The PDK used here is ASAP7 with modified .lib files: the timing, capacitance and power values were changed, while the .lef, .gds and wire RC files are unchanged. All results below are for the modified .lib, and differ from what the original PDK gives.

===== src/rtl/dmem_arbiter.sv =====
// dmem_arbiter: round-robin arbiter sharing one synchronous dmem between processor and loader ports
module dmem_arbiter (
  input  logic        clock,
  input  logic        reset,
  input  logic        p_req,
  input  logic        p_wren,
  input  logic [11:0] p_addr,
  input  logic [31:0] p_wdata,
  output logic        p_gnt,
  output logic        p_rvalid,
  input  logic        d_req,
  input  logic        d_wren,
  input  logic [11:0] d_addr,
  input  logic [31:0] d_wdata,
  output logic        d_gnt,
  output logic        d_rvalid,
  output logic [31:0] rdata,
  output logic [11:0] address_dmem,
  output logic [31:0] data,
  output logic        wren,
  input  logic [31:0] q_dmem,
  output logic [15:0] conflict_cnt
);
  typedef enum logic [1:0] {IDLE, P_ACC, D_ACC} state_t;
  state_t state, state_nxt;
  logic last, win_p, win_d;
  // last = 1 means the loader won most recently, so the processor wins the next tie
  always_comb begin
    win_p = p_req && (!d_req || last);
    win_d = d_req && (!p_req || !last);
    state_nxt = win_p ? P_ACC : win_d ? D_ACC : IDLE;
  end
  always_ff @(posedge clock or posedge reset) begin
    if (reset) begin
      state        <= IDLE;
      last         <= 1'b1;
      address_dmem <= 12'd0;
      data         <= 32'd0;
      wren         <= 1'b0;
      p_rvalid     <= 1'b0;
      d_rvalid     <= 1'b0;
      conflict_cnt <= 16'd0;
    end else begin
      state <= state_nxt;
      if (win_p || win_d) begin
        last         <= win_d;
        address_dmem <= win_p ? p_addr : d_addr;
        data         <= win_p ? p_wdata : d_wdata;
      end
      wren     <= win_p ? p_wren : (win_d && d_wren);
      p_rvalid <= state == P_ACC && !wren;
      d_rvalid <= state == D_ACC && !wren;
      if (p_req && d_req && !(&conflict_cnt)) conflict_cnt <= conflict_cnt + 16'd1;
    end
  end
  assign p_gnt = state == P_ACC;
  assign d_gnt = state == D_ACC;
  assign rdata = q_dmem;
endmodule


===== config.mk =====
export PLATFORM = asap7
export DESIGN_NAME = dmem_arbiter
export DESIGN_NICKNAME = d
export VERILOG_FILES = /design/src/rtl/dmem_arbiter.sv
export SDC_FILE = /design/constraint.sdc
export NUM_CORES = 1
export LEC_CHECK = 0
export BC_NLDM_LIB_FILES = /design/modified/asap7sc7p5t_AO_RVT_FF_nldm_211120.lib /design/modified/asap7sc7p5t_INVBUF_RVT_FF_nldm_220122.lib /design/modified/asap7sc7p5t_OA_RVT_FF_nldm_211120.lib /design/modified/asap7sc7p5t_SIMPLE_RVT_FF_nldm_211120.lib /design/modified/asap7sc7p5t_SEQ_RVT_FF_nldm_220123.lib
export BUFFER_PORTS_ARGS = -buffer_cell BUFx4_ASAP7_75t_R
export CORE_MARGIN = 1.5
export CORE_UTILIZATION = 48
export CORNER = BC
export CTS_CLUSTER_SIZE = 40
export DETAILED_ROUTE_END_ITERATION = 12
export HOLD_SLACK_MARGIN = 3.0
export PLACE_DENSITY_LB_ADDON = 0.08
export SETUP_SLACK_MARGIN = 30.0
export SKIP_CTS_REPAIR_TIMING = 1
export SLEW_MARGIN = 10
export SYNTH_ARGS = -nofsm -noshare
export SYNTH_HDL_FRONTEND = slang
export SYNTH_SLANG_ARGS = --single-unit

===== constraint.sdc =====
# times in ps, capacitances in fF
create_clock -name clock -period 270 [get_ports clock]
set_input_delay 13.5 -clock clock [delete_from_list [all_inputs] [get_ports clock]]
set_output_delay 13.5 -clock clock [all_outputs]
set_load 3 [all_outputs]

===== asap7_excerpts/config.mk =====
# Excerpt of asap7/config.mk
# A value set with ?= is a default, which the design's own settings replace.
export DONT_USE_CELLS          = *x1p*_ASAP7* *xp*_ASAP7*
export DONT_USE_CELLS          += SDF* ICG*
export MIN_ROUTING_LAYER       ?= M2
export MIN_CLK_ROUTING_LAYER   ?= M4
export MAX_ROUTING_LAYER       ?= M7

===== asap7_excerpts/tech.lef =====
# Excerpt of asap7/lef/asap7_tech_1x_201209.lef
LAYER M2
  TYPE ROUTING ;
  DIRECTION HORIZONTAL ;
  WIDTH 0.018 ;
  PITCH 0.045 0.036 ;
END M2
LAYER M3
  TYPE ROUTING ;
  DIRECTION VERTICAL ;
  PITCH 0.036 ;
  WIDTH 0.018 ;
END M3
LAYER M4
  TYPE ROUTING ;
  DIRECTION HORIZONTAL ;
  PITCH 0.048 ;
  WIDTH 0.024 ;
END M4
LAYER M5
  TYPE ROUTING ;
  DIRECTION VERTICAL ;
  PITCH 0.048 ;
  WIDTH 0.024 ;
END M5
LAYER M6
  TYPE ROUTING ;
  DIRECTION HORIZONTAL ;
  PITCH 0.064 ;
  WIDTH 0.032 ;
END M6
LAYER M7
  TYPE ROUTING ;
  DIRECTION VERTICAL ;
  PITCH 0.064 ;
  WIDTH 0.032 ;
  TYPE ROUTING ;
  DIRECTION VERTICAL ;
END M7
# Excerpt of asap7/lef/asap7sc7p5t_28_R_1x_220121a.lef
SITE asap7sc7p5t
  CLASS CORE ;
  SIZE 0.054 BY 0.270 ;
END asap7sc7p5t

===== asap7_excerpts/setRC.tcl =====
# Excerpt of asap7/setRC.tcl
# Resistance in kohm and capacitance in fF, per um of wire. Final timing uses extracted values instead.
set_layer_rc -layer M2 -resistance 4.62311E-02 -capacitance 1.84542E-01
set_layer_rc -layer M3 -resistance 3.63251E-02 -capacitance 1.53955E-01
set_layer_rc -layer M4 -resistance 2.03083E-02 -capacitance 1.89434E-01
set_layer_rc -layer M5 -resistance 1.93005E-02 -capacitance 1.71593E-01
set_layer_rc -layer M6 -resistance 1.18619E-02 -capacitance 1.76146E-01
set_layer_rc -layer M7 -resistance 1.25311E-02 -capacitance 1.47030E-01
set_wire_rc -signal -resistance 3.23151E-02 -capacitance 1.73323E-01
set_wire_rc -clock -resistance 5.13971E-02 -capacitance 1.44549E-01

===== asap7_excerpts/modified/cells.lib =====
/* modified .lib (not the original values) */
/* An excerpt, not the whole library; the values are the modified ones that the flow read. Cells:
   for some kinds of gate, the type with the most instances after synthesis. Some cells of the worst
   setup path after synthesis are included. Some of that path's arcs have their delay table, with
   only the index points near the path's slews and loads. The other tables are samples, cut to their
   first index points. All files have the units and conditions of the first. Other cells, attributes
   and tables are omitted. */
/* /design/modified/asap7sc7p5t_AO_RVT_FF_nldm_211120.lib (modified) */
library (asap7sc7p5t_AO_RVT_FF_nldm_211120) {
  delay_model : table_lookup;
  capacitive_load_unit (1,ff);
  leakage_power_unit : "1pW";
  time_unit : "1ps";
  voltage_unit : "1V";
  nom_voltage : 0.77;
  lu_table_template (delay_template_7x7_x1) {
    variable_1 : input_net_transition;
    variable_2 : total_output_net_capacitance;
  }
  power_lut_template (power_template_7x7_x1) {
    variable_1 : input_transition_time;
    variable_2 : total_output_net_capacitance;
  }
  cell (AO21x1_ASAP7_75t_R) {
    area : 0.08748;
    leakage_power () {
      value : 108.26;
    }
    pin (Y) {
      direction : output;
      function : "(A1 * A2) + (B)";
      max_capacitance : 46.08;
      timing () {
        related_pin : "A1";
        timing_sense : positive_unate;
        timing_type : combinational;
        cell_rise (delay_template_7x7_x1) {
          index_1 ("5, 10");
          index_2 ("0.72, 1.44, 2.88");
          values ( \
            "22.273, 26.3818, 33.7415", \
            "23.8589, 27.9745, 35.3243" \
          );
        }
      }
      internal_power () {
        related_pin : "B";
        when : "(!A1 * !A2)";
        rise_power (power_template_7x7_x1) {
          index_1 ("5, 10, 20");
          index_2 ("0.72, 1.44");
          values ( \
            "0.146984, 0.153899", \
            "0.139927, 0.145617", \
            "0.135794, 0.140952" \
          );
        }
      }
    }
    pin (A1) {
      direction : input;
      capacitance : 0.508407;
      rise_capacitance : 0.508407;
      fall_capacitance : 0.50151;
    }
    pin (A2) {
      direction : input;
      capacitance : 0.520022;
      rise_capacitance : 0.520022;
      fall_capacitance : 0.519881;
    }
    pin (B) {
      direction : input;
      capacitance : 0.52026;
      rise_capacitance : 0.513991;
      fall_capacitance : 0.52026;
    }
  }
}
/* /design/modified/asap7sc7p5t_INVBUF_RVT_FF_nldm_220122.lib (modified) */
library (asap7sc7p5t_INVBUF_RVT_FF_nldm_211120) {
  lu_table_template (delay_template_7x7_x1) {
    variable_1 : input_net_transition;
    variable_2 : total_output_net_capacitance;
  }
  power_lut_template (power_template_7x7_x1) {
    variable_1 : input_transition_time;
    variable_2 : total_output_net_capacitance;
  }
  cell (BUFx2_ASAP7_75t_R) {
    area : 0.0729;
    leakage_power () {
      value : 80.8901;
    }
    pin (Y) {
      direction : output;
      function : "A";
      max_capacitance : 92.16;
      internal_power () {
        related_pin : "A";
        rise_power (power_template_7x7_x1) {
          index_1 ("5, 10, 20");
          index_2 ("1.44, 2.88");
          values ( \
            "0.281634, 0.294486", \
            "0.273204, 0.284395", \
            "0.266046, 0.273865" \
          );
        }
      }
    }
    pin (A) {
      direction : input;
      capacitance : 0.461634;
      rise_capacitance : 0.461634;
      fall_capacitance : 0.461365;
    }
  }
  cell (BUFx6f_ASAP7_75t_R) {
    area : 0.1458;
    pin (Y) {
      direction : output;
      function : "A";
      max_capacitance : 184.32;
      timing () {
        related_pin : "A";
        timing_sense : positive_unate;
        timing_type : combinational;
        cell_fall (delay_template_7x7_x1) {
          index_1 ("10, 20");
          index_2 ("5.76, 11.52, 23.04");
          values ( \
            "17.9809, 21.294, 27.1165", \
            "21.7016, 24.954, 30.7733" \
          );
        }
      }
    }
    pin (A) {
      direction : input;
      capacitance : 1.06653;
      rise_capacitance : 1.06653;
      fall_capacitance : 1.0637;
    }
  }
  cell (INVx1_ASAP7_75t_R) {
    area : 0.04374;
    leakage_power () {
      value : 30.3331;
    }
    pin (Y) {
      direction : output;
      function : "!A";
      max_capacitance : 46.08;
      timing () {
        related_pin : "A";
        timing_sense : negative_unate;
        timing_type : combinational;
        cell_rise (delay_template_7x7_x1) {
          index_1 ("5, 10, 20");
          index_2 ("0.72, 1.44");
          values ( \
            "6.84692, 9.45037", \
            "8.79538, 11.6673", \
            "11.5528, 15.3676" \
          );
        }
      }
    }
    pin (A) {
      direction : input;
      capacitance : 0.642693;
      rise_capacitance : 0.642657;
      fall_capacitance : 0.642693;
    }
  }
}
/* /design/modified/asap7sc7p5t_OA_RVT_FF_nldm_211120.lib (modified) */
library (asap7sc7p5t_OA_RVT_FF_nldm_211120) {
  lu_table_template (delay_template_7x7_x1) {
    variable_1 : input_net_transition;
    variable_2 : total_output_net_capacitance;
  }
  cell (OA21x2_ASAP7_75t_R) {
    area : 0.10206;
    leakage_power () {
      value : 89.9787;
    }
    pin (Y) {
      direction : output;
      function : "(A1 * B) + (A2 * B)";
      max_capacitance : 92.16;
      timing () {
        related_pin : "A1";
        timing_sense : positive_unate;
        timing_type : combinational;
        cell_rise (delay_template_7x7_x1) {
          index_1 ("5, 10");
          index_2 ("1.44, 2.88, 5.76");
          values ( \
            "26.5106, 30.7999, 38.1473", \
            "28.9877, 33.2781, 40.6197" \
          );
        }
      }
    }
    pin (A1) {
      direction : input;
      capacitance : 0.544154;
      rise_capacitance : 0.536906;
      fall_capacitance : 0.544154;
    }
    pin (A2) {
      direction : input;
      capacitance : 0.570671;
      rise_capacitance : 0.570671;
      fall_capacitance : 0.57061;
    }
    pin (B) {
      direction : input;
      capacitance : 0.559962;
      rise_capacitance : 0.559962;
      fall_capacitance : 0.553742;
    }
  }
}
/* /design/modified/asap7sc7p5t_SIMPLE_RVT_FF_nldm_211120.lib (modified) */
library (asap7sc7p5t_SIMPLE_RVT_FF_nldm_250407) {
  lu_table_template (delay_template_7x7) {
    variable_1 : input_net_transition;
    variable_2 : total_output_net_capacitance;
  }
  cell (AND2x2_ASAP7_75t_R) {
    area : 0.08748;
    cell_leakage_power : 109.667;
    leakage_power () {
      value : 109.667;
    }
    pin (Y) {
      direction : output;
      function : "(A * B)";
      max_capacitance : 92.16;
    }
    pin (A) {
      direction : input;
      capacitance : 0.667322;
      rise_capacitance : 0.667322;
      fall_capacitance : 0.653998;
    }
    pin (B) {
      direction : input;
      capacitance : 0.680873;
      rise_capacitance : 0.679844;
      fall_capacitance : 0.680873;
    }
  }
  cell (AND5x1_ASAP7_75t_R) {
    area : 0.11664;
    pin (Y) {
      direction : output;
      function : "(A * B * C * D * E)";
      max_capacitance : 368.64;
      timing () {
        related_pin : "E";
        timing_sense : positive_unate;
        timing_type : combinational;
        cell_fall (delay_template_7x7) {
          index_1 ("5, 10, 20, 40");
          index_2 ("5.76, 11.52");
          values ( \
            "32.1618, 47.1275", \
            "34.0514, 49.0331", \
            "37.8282, 52.7952", \
            "44.3129, 59.2905" \
          );
        }
      }
    }
    pin (A) {
      direction : input;
      capacitance : 0.667622;
      rise_capacitance : 0.665419;
      fall_capacitance : 0.667622;
    }
    pin (B) {
      direction : input;
      capacitance : 0.614826;
      rise_capacitance : 0.614826;
      fall_capacitance : 0.602871;
    }
    pin (C) {
      direction : input;
      capacitance : 0.613159;
      rise_capacitance : 0.613159;
      fall_capacitance : 0.600139;
    }
    pin (D) {
      direction : input;
      capacitance : 0.612779;
      rise_capacitance : 0.612779;
      fall_capacitance : 0.599045;
    }
    pin (E) {
      direction : input;
      capacitance : 0.661278;
      rise_capacitance : 0.661278;
      fall_capacitance : 0.646518;
    }
  }
  cell (NAND2x1_ASAP7_75t_R) {
    area : 0.08748;
    cell_leakage_power : 65.7205;
    leakage_power () {
      value : 65.7205;
    }
    pin (Y) {
      direction : output;
      function : "(!A) + (!B)";
      max_capacitance : 46.08;
      timing () {
        related_pin : "A";
        timing_sense : negative_unate;
        timing_type : combinational;
        cell_rise (delay_template_7x7) {
          index_1 ("5, 10, 20");
          index_2 ("0.72, 1.44");
          values ( \
            "10.9345, 13.7577", \
            "13.2455, 16.0856", \
            "17.335, 20.7142" \
          );
        }
      }
    }
    pin (A) {
      direction : input;
      capacitance : 0.949502;
      rise_capacitance : 0.949502;
      fall_capacitance : 0.919873;
    }
    pin (B) {
      direction : input;
      capacitance : 0.950884;
      rise_capacitance : 0.949467;
      fall_capacitance : 0.950884;
    }
  }
  cell (NOR2x1_ASAP7_75t_R) {
    area : 0.08748;
    cell_leakage_power : 69.2681;
    leakage_power () {
      value : 69.2681;
    }
    pin (Y) {
      direction : output;
      function : "(!A * !B)";
      max_capacitance : 46.08;
      timing () {
        related_pin : "A";
        timing_sense : negative_unate;
        timing_type : combinational;
        cell_rise (delay_template_7x7) {
          index_1 ("5, 10");
          index_2 ("0.72, 1.44");
          values ( \
            "7.2763, 9.30214", \
            "8.58328, 10.6738" \
          );
        }
      }
    }
    pin (A) {
      direction : input;
      capacitance : 0.947813;
      rise_capacitance : 0.915893;
      fall_capacitance : 0.947813;
    }
    pin (B) {
      direction : input;
      capacitance : 0.960645;
      rise_capacitance : 0.960645;
      fall_capacitance : 0.95894;
    }
  }
  cell (OR4x1_ASAP7_75t_R) {
    area : 0.10206;
    cell_leakage_power : 87.4113;
    leakage_power () {
      value : 87.4113;
    }
    pin (Y) {
      direction : output;
      function : "(A) + (B) + (C) + (D)";
      max_capacitance : 46.08;
      timing () {
        related_pin : "B";
        timing_sense : positive_unate;
        timing_type : combinational;
        cell_fall (delay_template_7x7) {
          index_1 ("20, 40, 80");
          index_2 ("0.72, 1.44");
          values ( \
            "42.9219, 47.5112", \
            "49.0818, 53.8496", \
            "58.8085, 63.6731" \
          );
        }
      }
    }
    pin (A) {
      direction : input;
      capacitance : 0.591237;
      rise_capacitance : 0.591237;
      fall_capacitance : 0.589842;
    }
    pin (B) {
      direction : input;
      capacitance : 0.552281;
      rise_capacitance : 0.54193;
      fall_capacitance : 0.552281;
    }
    pin (C) {
      direction : input;
      capacitance : 0.551101;
      rise_capacitance : 0.539699;
      fall_capacitance : 0.551101;
    }
    pin (D) {
      direction : input;
      capacitance : 0.567399;
      rise_capacitance : 0.555003;
      fall_capacitance : 0.567399;
    }
  }
  cell (OR4x2_ASAP7_75t_R) {
    area : 0.11664;
    pin (Y) {
      direction : output;
      function : "(A) + (B) + (C) + (D)";
      max_capacitance : 92.16;
      timing () {
        related_pin : "D";
        timing_sense : positive_unate;
        timing_type : combinational;
        cell_fall (delay_template_7x7) {
          index_1 ("20, 40");
          index_2 ("2.88, 5.76");
          values ( \
            "59.4466, 67.8368", \
            "63.6595, 72.0579" \
          );
        }
      }
    }
    pin (A) {
      direction : input;
      capacitance : 0.591258;
      rise_capacitance : 0.591258;
      fall_capacitance : 0.590225;
    }
    pin (B) {
      direction : input;
      capacitance : 0.552573;
      rise_capacitance : 0.542046;
      fall_capacitance : 0.552573;
    }
    pin (C) {
      direction : input;
      capacitance : 0.550515;
      rise_capacitance : 0.539538;
      fall_capacitance : 0.550515;
    }
    pin (D) {
      direction : input;
      capacitance : 0.566744;
      rise_capacitance : 0.554412;
      fall_capacitance : 0.566744;
    }
  }
  cell (TIEHIx1_ASAP7_75t_R) {
    area : 0.04374;
    cell_leakage_power : 1.30592;
    leakage_power () {
      value : 1.30592;
    }
    pin (H) {
      direction : output;
      function : "1";
    }
  }
  cell (XNOR2x2_ASAP7_75t_R) {
    area : 0.16038;
    cell_leakage_power : 189.869;
    leakage_power () {
      value : 189.869;
    }
    pin (Y) {
      direction : output;
      function : "(A * B) + (!A * !B)";
      max_capacitance : 92.16;
      timing () {
        related_pin : "B";
        timing_sense : non_unate;
        timing_type : combinational;
        cell_rise (delay_template_7x7) {
          index_1 ("5, 10");
          index_2 ("1.44, 2.88, 5.76");
          values ( \
            "21.4972, 23.9067, 28.2124", \
            "23.0529, 25.4549, 29.7659" \
          );
        }
      }
    }
    pin (A) {
      direction : input;
      capacitance : 1.26622;
      rise_capacitance : 1.25872;
      fall_capacitance : 1.26622;
    }
    pin (B) {
      direction : input;
      capacitance : 1.18678;
      rise_capacitance : 1.18678;
      fall_capacitance : 1.07431;
    }
  }
}
/* /design/modified/asap7sc7p5t_SEQ_RVT_FF_nldm_220123.lib (modified) */
library (asap7sc7p5t_SEQ_RVT_FF_nldm_220123) {
  lu_table_template (delay_template_7x7) {
    variable_1 : input_net_transition;
    variable_2 : total_output_net_capacitance;
  }
  power_lut_template (passive_power_template_7x1) {
    variable_1 : input_transition_time;
  }
  cell (DFFASRHQNx1_ASAP7_75t_R) {
    area : 0.37908;
    leakage_power () {
      value : 152.537;
    }
    pin (QN) {
      direction : output;
      function : "IQN";
      max_capacitance : 46.08;
      timing () {
        related_pin : "CLK";
        timing_sense : non_unate;
        timing_type : rising_edge;
        cell_fall (delay_template_7x7) {
          index_1 ("5, 10");
          index_2 ("2.88, 5.76");
          values ( \
            "49.562, 59.7733", \
            "51.1922, 61.4004" \
          );
        }
      }
    }
    pin (CLK) {
      direction : input;
      capacitance : 0.477994;
      rise_capacitance : 0.477994;
      fall_capacitance : 0.47781;
      internal_power () {
        when : "(!D * !RESETN * !SETN * !QN)";
        rise_power (passive_power_template_7x1) {
          index_1 ("5, 10, 20");
          values ( \
            "0.44823, 0.441744, 0.435462" \
          );
        }
      }
    }
    pin (D) {
      direction : input;
      capacitance : 0.592258;
      rise_capacitance : 0.592258;
      fall_capacitance : 0.589485;
    }
    pin (RESETN) {
      direction : input;
      capacitance : 0.762764;
      rise_capacitance : 0.762764;
      fall_capacitance : 0.760288;
    }
    pin (SETN) {
      direction : input;
      capacitance : 1.10624;
      rise_capacitance : 1.104;
      fall_capacitance : 1.10624;
    }
    ff (IQN,IQNN) {
      clear : "!SETN";
      clocked_on : "CLK";
      next_state : "!D";
      preset : "!RESETN";
    }
  }
}

The following results are with the modified .lib, not the original.
Yosys cells after proc, flatten, opt, wreduce, memory -nomap -nowiden. Cells that the tools add are included. Widths: inputs -> output; s select.

Magnitude comparators: 0. Shift-type cells: 0. Reduce and logical (&&, ||, !) cells: 16. Divide/modulo/power cells: 0. Bitwise logic cells: 0. $add $sub $neg: 1. $mul: 0. Multiplexer cells: 5. Equality and inequality tests: 2.

Operators with widths (number): $mux 32 (1); $add 16x1->16 const B (1); $reduce_and 16->1 (1); $mux 12 (1); $logic_and 1x1->1 (7); $logic_not 1->1 (5); $mux 2 (2); $logic_or 1x1->1 (3); $eq 2x1->1 const B (1); $eq 2x2->1 const B (1); $mux 1 (1).

Bits of input ports: 126. Register bits: 66. RAM bits: 0. Memories kept: 0. Output and inout port bits: 97. Bits in latches: 0. ROM bits: 0.

Logic depth before layout (Yosys ltp).
Word-level depth: 5. Gate-level depth with buffers: 6. Depth with buffers taken out: 4.

Worst setup path after synthesis. Ideal clock, no wire load.

Path type: reg-to-reg. Start point: register conflict_cnt[11]. End point: register conflict_cnt[2]. Period minus slack after synthesis: 247.4 ps. Library setup time: 15.6 ps. Data arrival time: 231.8 ps. Required time: 254.4 ps. Setup slack: 22.6 ps. Stages on the path, launching flop included: 6. Cell sequence: DFFASRHQNx1 > OR4x2 > OR4x1 > BUFx6f > AND5x1 > XNOR2x2.

Word-level cells in the longest chain between the ends: 3.

Ends and longest elaborated chain: start: declaration (line 22) `output logic [15:0] conflict_cnt`; start signal: assignment (line 53) `if (p_req && d_req && !(&conflict_cnt)) conflict_cnt <= conflict_cnt + 16'd1;`; $reduce_and 16->1 (line 53); $logic_not 1->1 (line 53); $logic_and 1x1->1 (line 53).

Every way passes these cells. A chain may end at the register's enable or synchronous reset.

Worst setup path after layout.
Start point: register conflict_cnt[3]. End point: register conflict_cnt[10].

Word-level cells in the longest chain between the ends: 3. Elaborated cells on any way between the ends: 4. Those cells by class: add/sub: 1; reduce/logical: 3.

Ends and longest elaborated chain: branches (longest 3 deep; another with $add 16x1->16).

Parallel ways; which one is timed is not known.

Use of the excerpt's cells after synthesis.
Cells by type: AO21x1 (number 88, area 7.698 um^2); INVx1 (number 69, area 3.018 um^2); DFFASRHQNx1 (number 66, area 25.019 um^2); BUFx2 (number 59, area 4.301 um^2); AND2x2 (number 48, area 4.199 um^2); XNOR2x2 (number 12, area 1.925 um^2); NOR2x1 (number 8, area 0.700 um^2); OR4x1 (number 7, area 0.714 um^2); OA21x2 (number 4, area 0.408 um^2); BUFx6f (number 3, area 0.437 um^2); AND5x1 (number 3, area 0.350 um^2); NAND2x1 (number 3, area 0.262 um^2); OR4x2 (number 2, area 0.233 um^2); TIEHIx1 (number 1, area 0.044 um^2); other types (11) (number 64, area 7.115 um^2); total (number 437, area 56.425 um^2).

Worst setup path after synthesis, arc by arc. Ideal clock, no wire load.

Path type: reg-to-reg. Clock arrival at the launching flip-flop: 0.0 ps.

Arcs: DFFASRHQNx1 (arc CLK->QN, transitions rise->fall, input slew 0.0 ps, load capacitance 3.89 fF, cell delay 51.5 ps); OR4x2 (arc D->Y, transitions fall->fall, input slew 33.5 ps, load capacitance 3.96 fF, cell delay 65.4 ps); OR4x1 (arc B->Y, transitions fall->fall, input slew 30.2 ps, load capacitance 1.06 fF, cell delay 48.3 ps); BUFx6f (arc A->Y, transitions fall->fall, input slew 19.3 ps, load capacitance 7.50 fF, cell delay 22.4 ps); AND5x1 (arc E->Y, transitions fall->fall, input slew 12.1 ps, load capacitance 1.07 fF, cell delay 22.7 ps); XNOR2x2 (arc B->Y, transitions fall->rise, input slew 9.6 ps, load capacitance 0.59 fF, cell delay 21.5 ps).

Data arrival time: 231.8 ps. Required time: 254.4 ps. Setup slack: 22.6 ps.

The following results are with the modified .lib, not the original.
==> summary.txt <==
number of port buffers = 158
R2R Setup Slk = 26 ps
Worst R2R End = conflict_cnt[10]$_DFFE_PP0P_
Placer Congestion = 0.537
final hold viol count = 0
Seq/Total Area, Yosys = 0.443
Routed Antenna Nets = 0
Worst setup SP type = flop
vias in the first global route = 4537
Critical path origin = conflict_cnt[3]$_DFFE_PP0P_
area delta synth->final = 47.5%
Slew Viols, Final = 0
grt M4 use = 0.0568
fin crit period = 244 ps
Hold Path Class = input pin to flop
Post-synth top flop = DFFASRHQNx1
cell taking the most area after synthesis = DFFASRHQNx1
multi-input logic area = 23.5 um2
Horiz. Die Dim = 13.8 um
GRT M3 Usage = 0.165
CP endpoint = conflict_cnt[10]$_DFFE_PP0P_
Distinct cells, synth = 25
clk buf depth = 2
status = completed
Hold Startpoint = d_wdata[20]
total wire length = 1560 um
VDD IR max = 0.0107 V
Max Fclk = 4100 MHz
chip height = 13.8 um
Reg2Reg Depth = 4
CTS Buf Count = 9
first-pass GRT wire length = 2310 um
ant diodes = 0
cell mode on critical path = OR4x1
Final setup violation count = 0
Clock Skew = 2.78 ps
Critical Path Slowest Stage Cell = OR3x2
clk root buf = BUFx4
clock sink total = 66
I/O pin count = 223
top-count cell post-synth = AO21x1
crit-path cells = OR4x1 -> OR3x2 -> OR4x1 -> XNOR2x2
Slew HR = 0.601
Setup crit end kind = flop
top post-synthesis cells by count = AO21x1, INVx1, DFFASRHQNx1
Vias = 5131
largest cells by area after synthesis = DFFASRHQNx1, AO21x1, AO32x1, BUFx2, AND2x2
reg2reg start = conflict_cnt[3]$_DFFE_PP0P_
Syn Inst Count = 437
nets = 845
RSZ-0062 raised after global routing = true
Vias/cell = 6.40
share of cells above drive strength 1 = 0.501
worst-skew pair later-pin latency = 54 ps
Synth warnings = 1
clk slew on worst S/H paths = 18 ps
Initial Utilization = 0.496
CP Max Fanout = 6
per-cell routed wire length = 1.94 um
Worst Tran Pin Value = 128 ps
H-Tree Depth = 3
DRT Pass-1 Iters = 4
dpl hpwl = 1120 um
largest net degree at the start of global routing = 47
Synth Area per Inst = 0.129 um2
Max stage delay on crit path = 55 ps
gr ovfl total = 0
# fillers = 631
Total Neg Setup Slack = 0 ps
DRT iter0 DRCs = 148
crit share post-route = 0.904
sequential standard cell area = 25.0 um2
synthesized area = 56.4 um2
M2 Resource Use GR = 0.186
Worst EP required = 311 ps
Total Power = 1.52 mW
MaxCap Viol Count = 0
Die ar. = 192 um2
critical path type = flop to flop
pwr/cell area = 18200 nW/um2
arrival time at the worst endpoint = 285 ps
CTS tree = done
share of the synthesized area in the top cell type = 0.443
num rows = 39
number of synthesized register bits = 66
global route hottest layer = M2
core area = 114 um2
drc violations = 0
LEAKAGE = 45.4 nW
Async SR Flop Fraction = 1.00
GR Util All Layers = 0.0931
sequential cells by signal, indices dropped and copies added, names as in the netlist:
register	cells
address_dmem	12
conflict_cnt	16
d_rvalid	1
data	32
last	1
p_rvalid	1
state	2
wren	1
layer usage:
layer	vias up	wire length [um]
M1	1951	-
M5	12	116
M7	-	0
M3	421	721
M2	2608	488
M6	0	1
M4	139	231
metrics by stage:
| step | worst slack, ps | util | cell area, um2 | cells | hold WS [ps] |
|---|---|---|---|---|---|
| floorplan | 22.8 | - | 59.4 | 502 | 26.2 |
| global placement | 23.3 | 0.655 | 74.5 | 692 | 27.1 |
| detailed placement | 20.7 | 0.655 | 74.5 | 692 | 27.1 |
| CTS | 17.4 | 0.669 | 76.1 | 708 | -16.4 |
| global route | 21.4 | 0.732 | 83.2 | 802 | 2.72 |
| finish | 25.9 | 0.732 | 83.2 | 802 | 4.71 |
critical path: cells and delay by family (launching register included):
family,cells,cell delay [ps]
flip-flops,1,50
XOR/XNOR,1,25
AND/OR/NAND/NOR,3,156
worst min path at each step:
stage                                         endpoint  depth (start not counted)
after global routing              data[30]$_DFFE_PP0P_                          3
after global placement                       rdata[18]                          0
after CTS                 conflict_cnt[15]$_DFFE_PP0P_                          2
after floorplan            address_dmem[0]$_DFFE_PP0P_                          1
final                             data[20]$_DFFE_PP0P_                          3
after detailed placement                     rdata[18]                          0
where the power goes:
part,switching [mW],total (mW),internal [mW]
Sequential,0.0301,0.566,0.536
Clock,0.123,0.279,0.157
Combinational,0.262,0.672,0.410
Total,0.414,1.52,1.10
layout by cell type (no fill, tap or decap), types with 2 or more instances in the layout:
master / n
INVx2: 3
BUFx4f: 2
OR3x1: 2
BUFx3: 31
NOR2x1: 8
AND3x1: 5
AND4x2: 3
OR4x2: 2
AO32x1: 45
AND5x1: 2
OR3x2: 2
AO21x1: 88
INVx1: 68
AND2x2: 48
OR4x1: 7
XNOR2x2: 12
TIEHIx1: 66
NAND2x1: 3
OA21x2: 4
DFFASRHQNx1: 66
BUFx2: 80
BUFx4: 170
area by class of cell:
type                            count  share of cell area
Clock buffer                       14              0.0175
Clock inverter                      2             0.00158
Inverter                           70              0.0371
Multi-Input combinational cell    236               0.283
Sequential cell                    66               0.301
Tap cell                           78              0.0273
Tie cell                           66              0.0347
Timing Repair Buffer              270               0.298
logic make-up (layout without fill, tap and decap cells):
kind of cell,after synthesis,in the layout,share of synthesized area
other cells,1,66,0.000775
simple gates,86,86,0.142
flops,66,66,0.443
xor+xnor,12,12,0.0341
buf+inv,134,356,0.142
compound gates,138,138,0.239
Note: power is estimated with default switching activity, not from simulation.
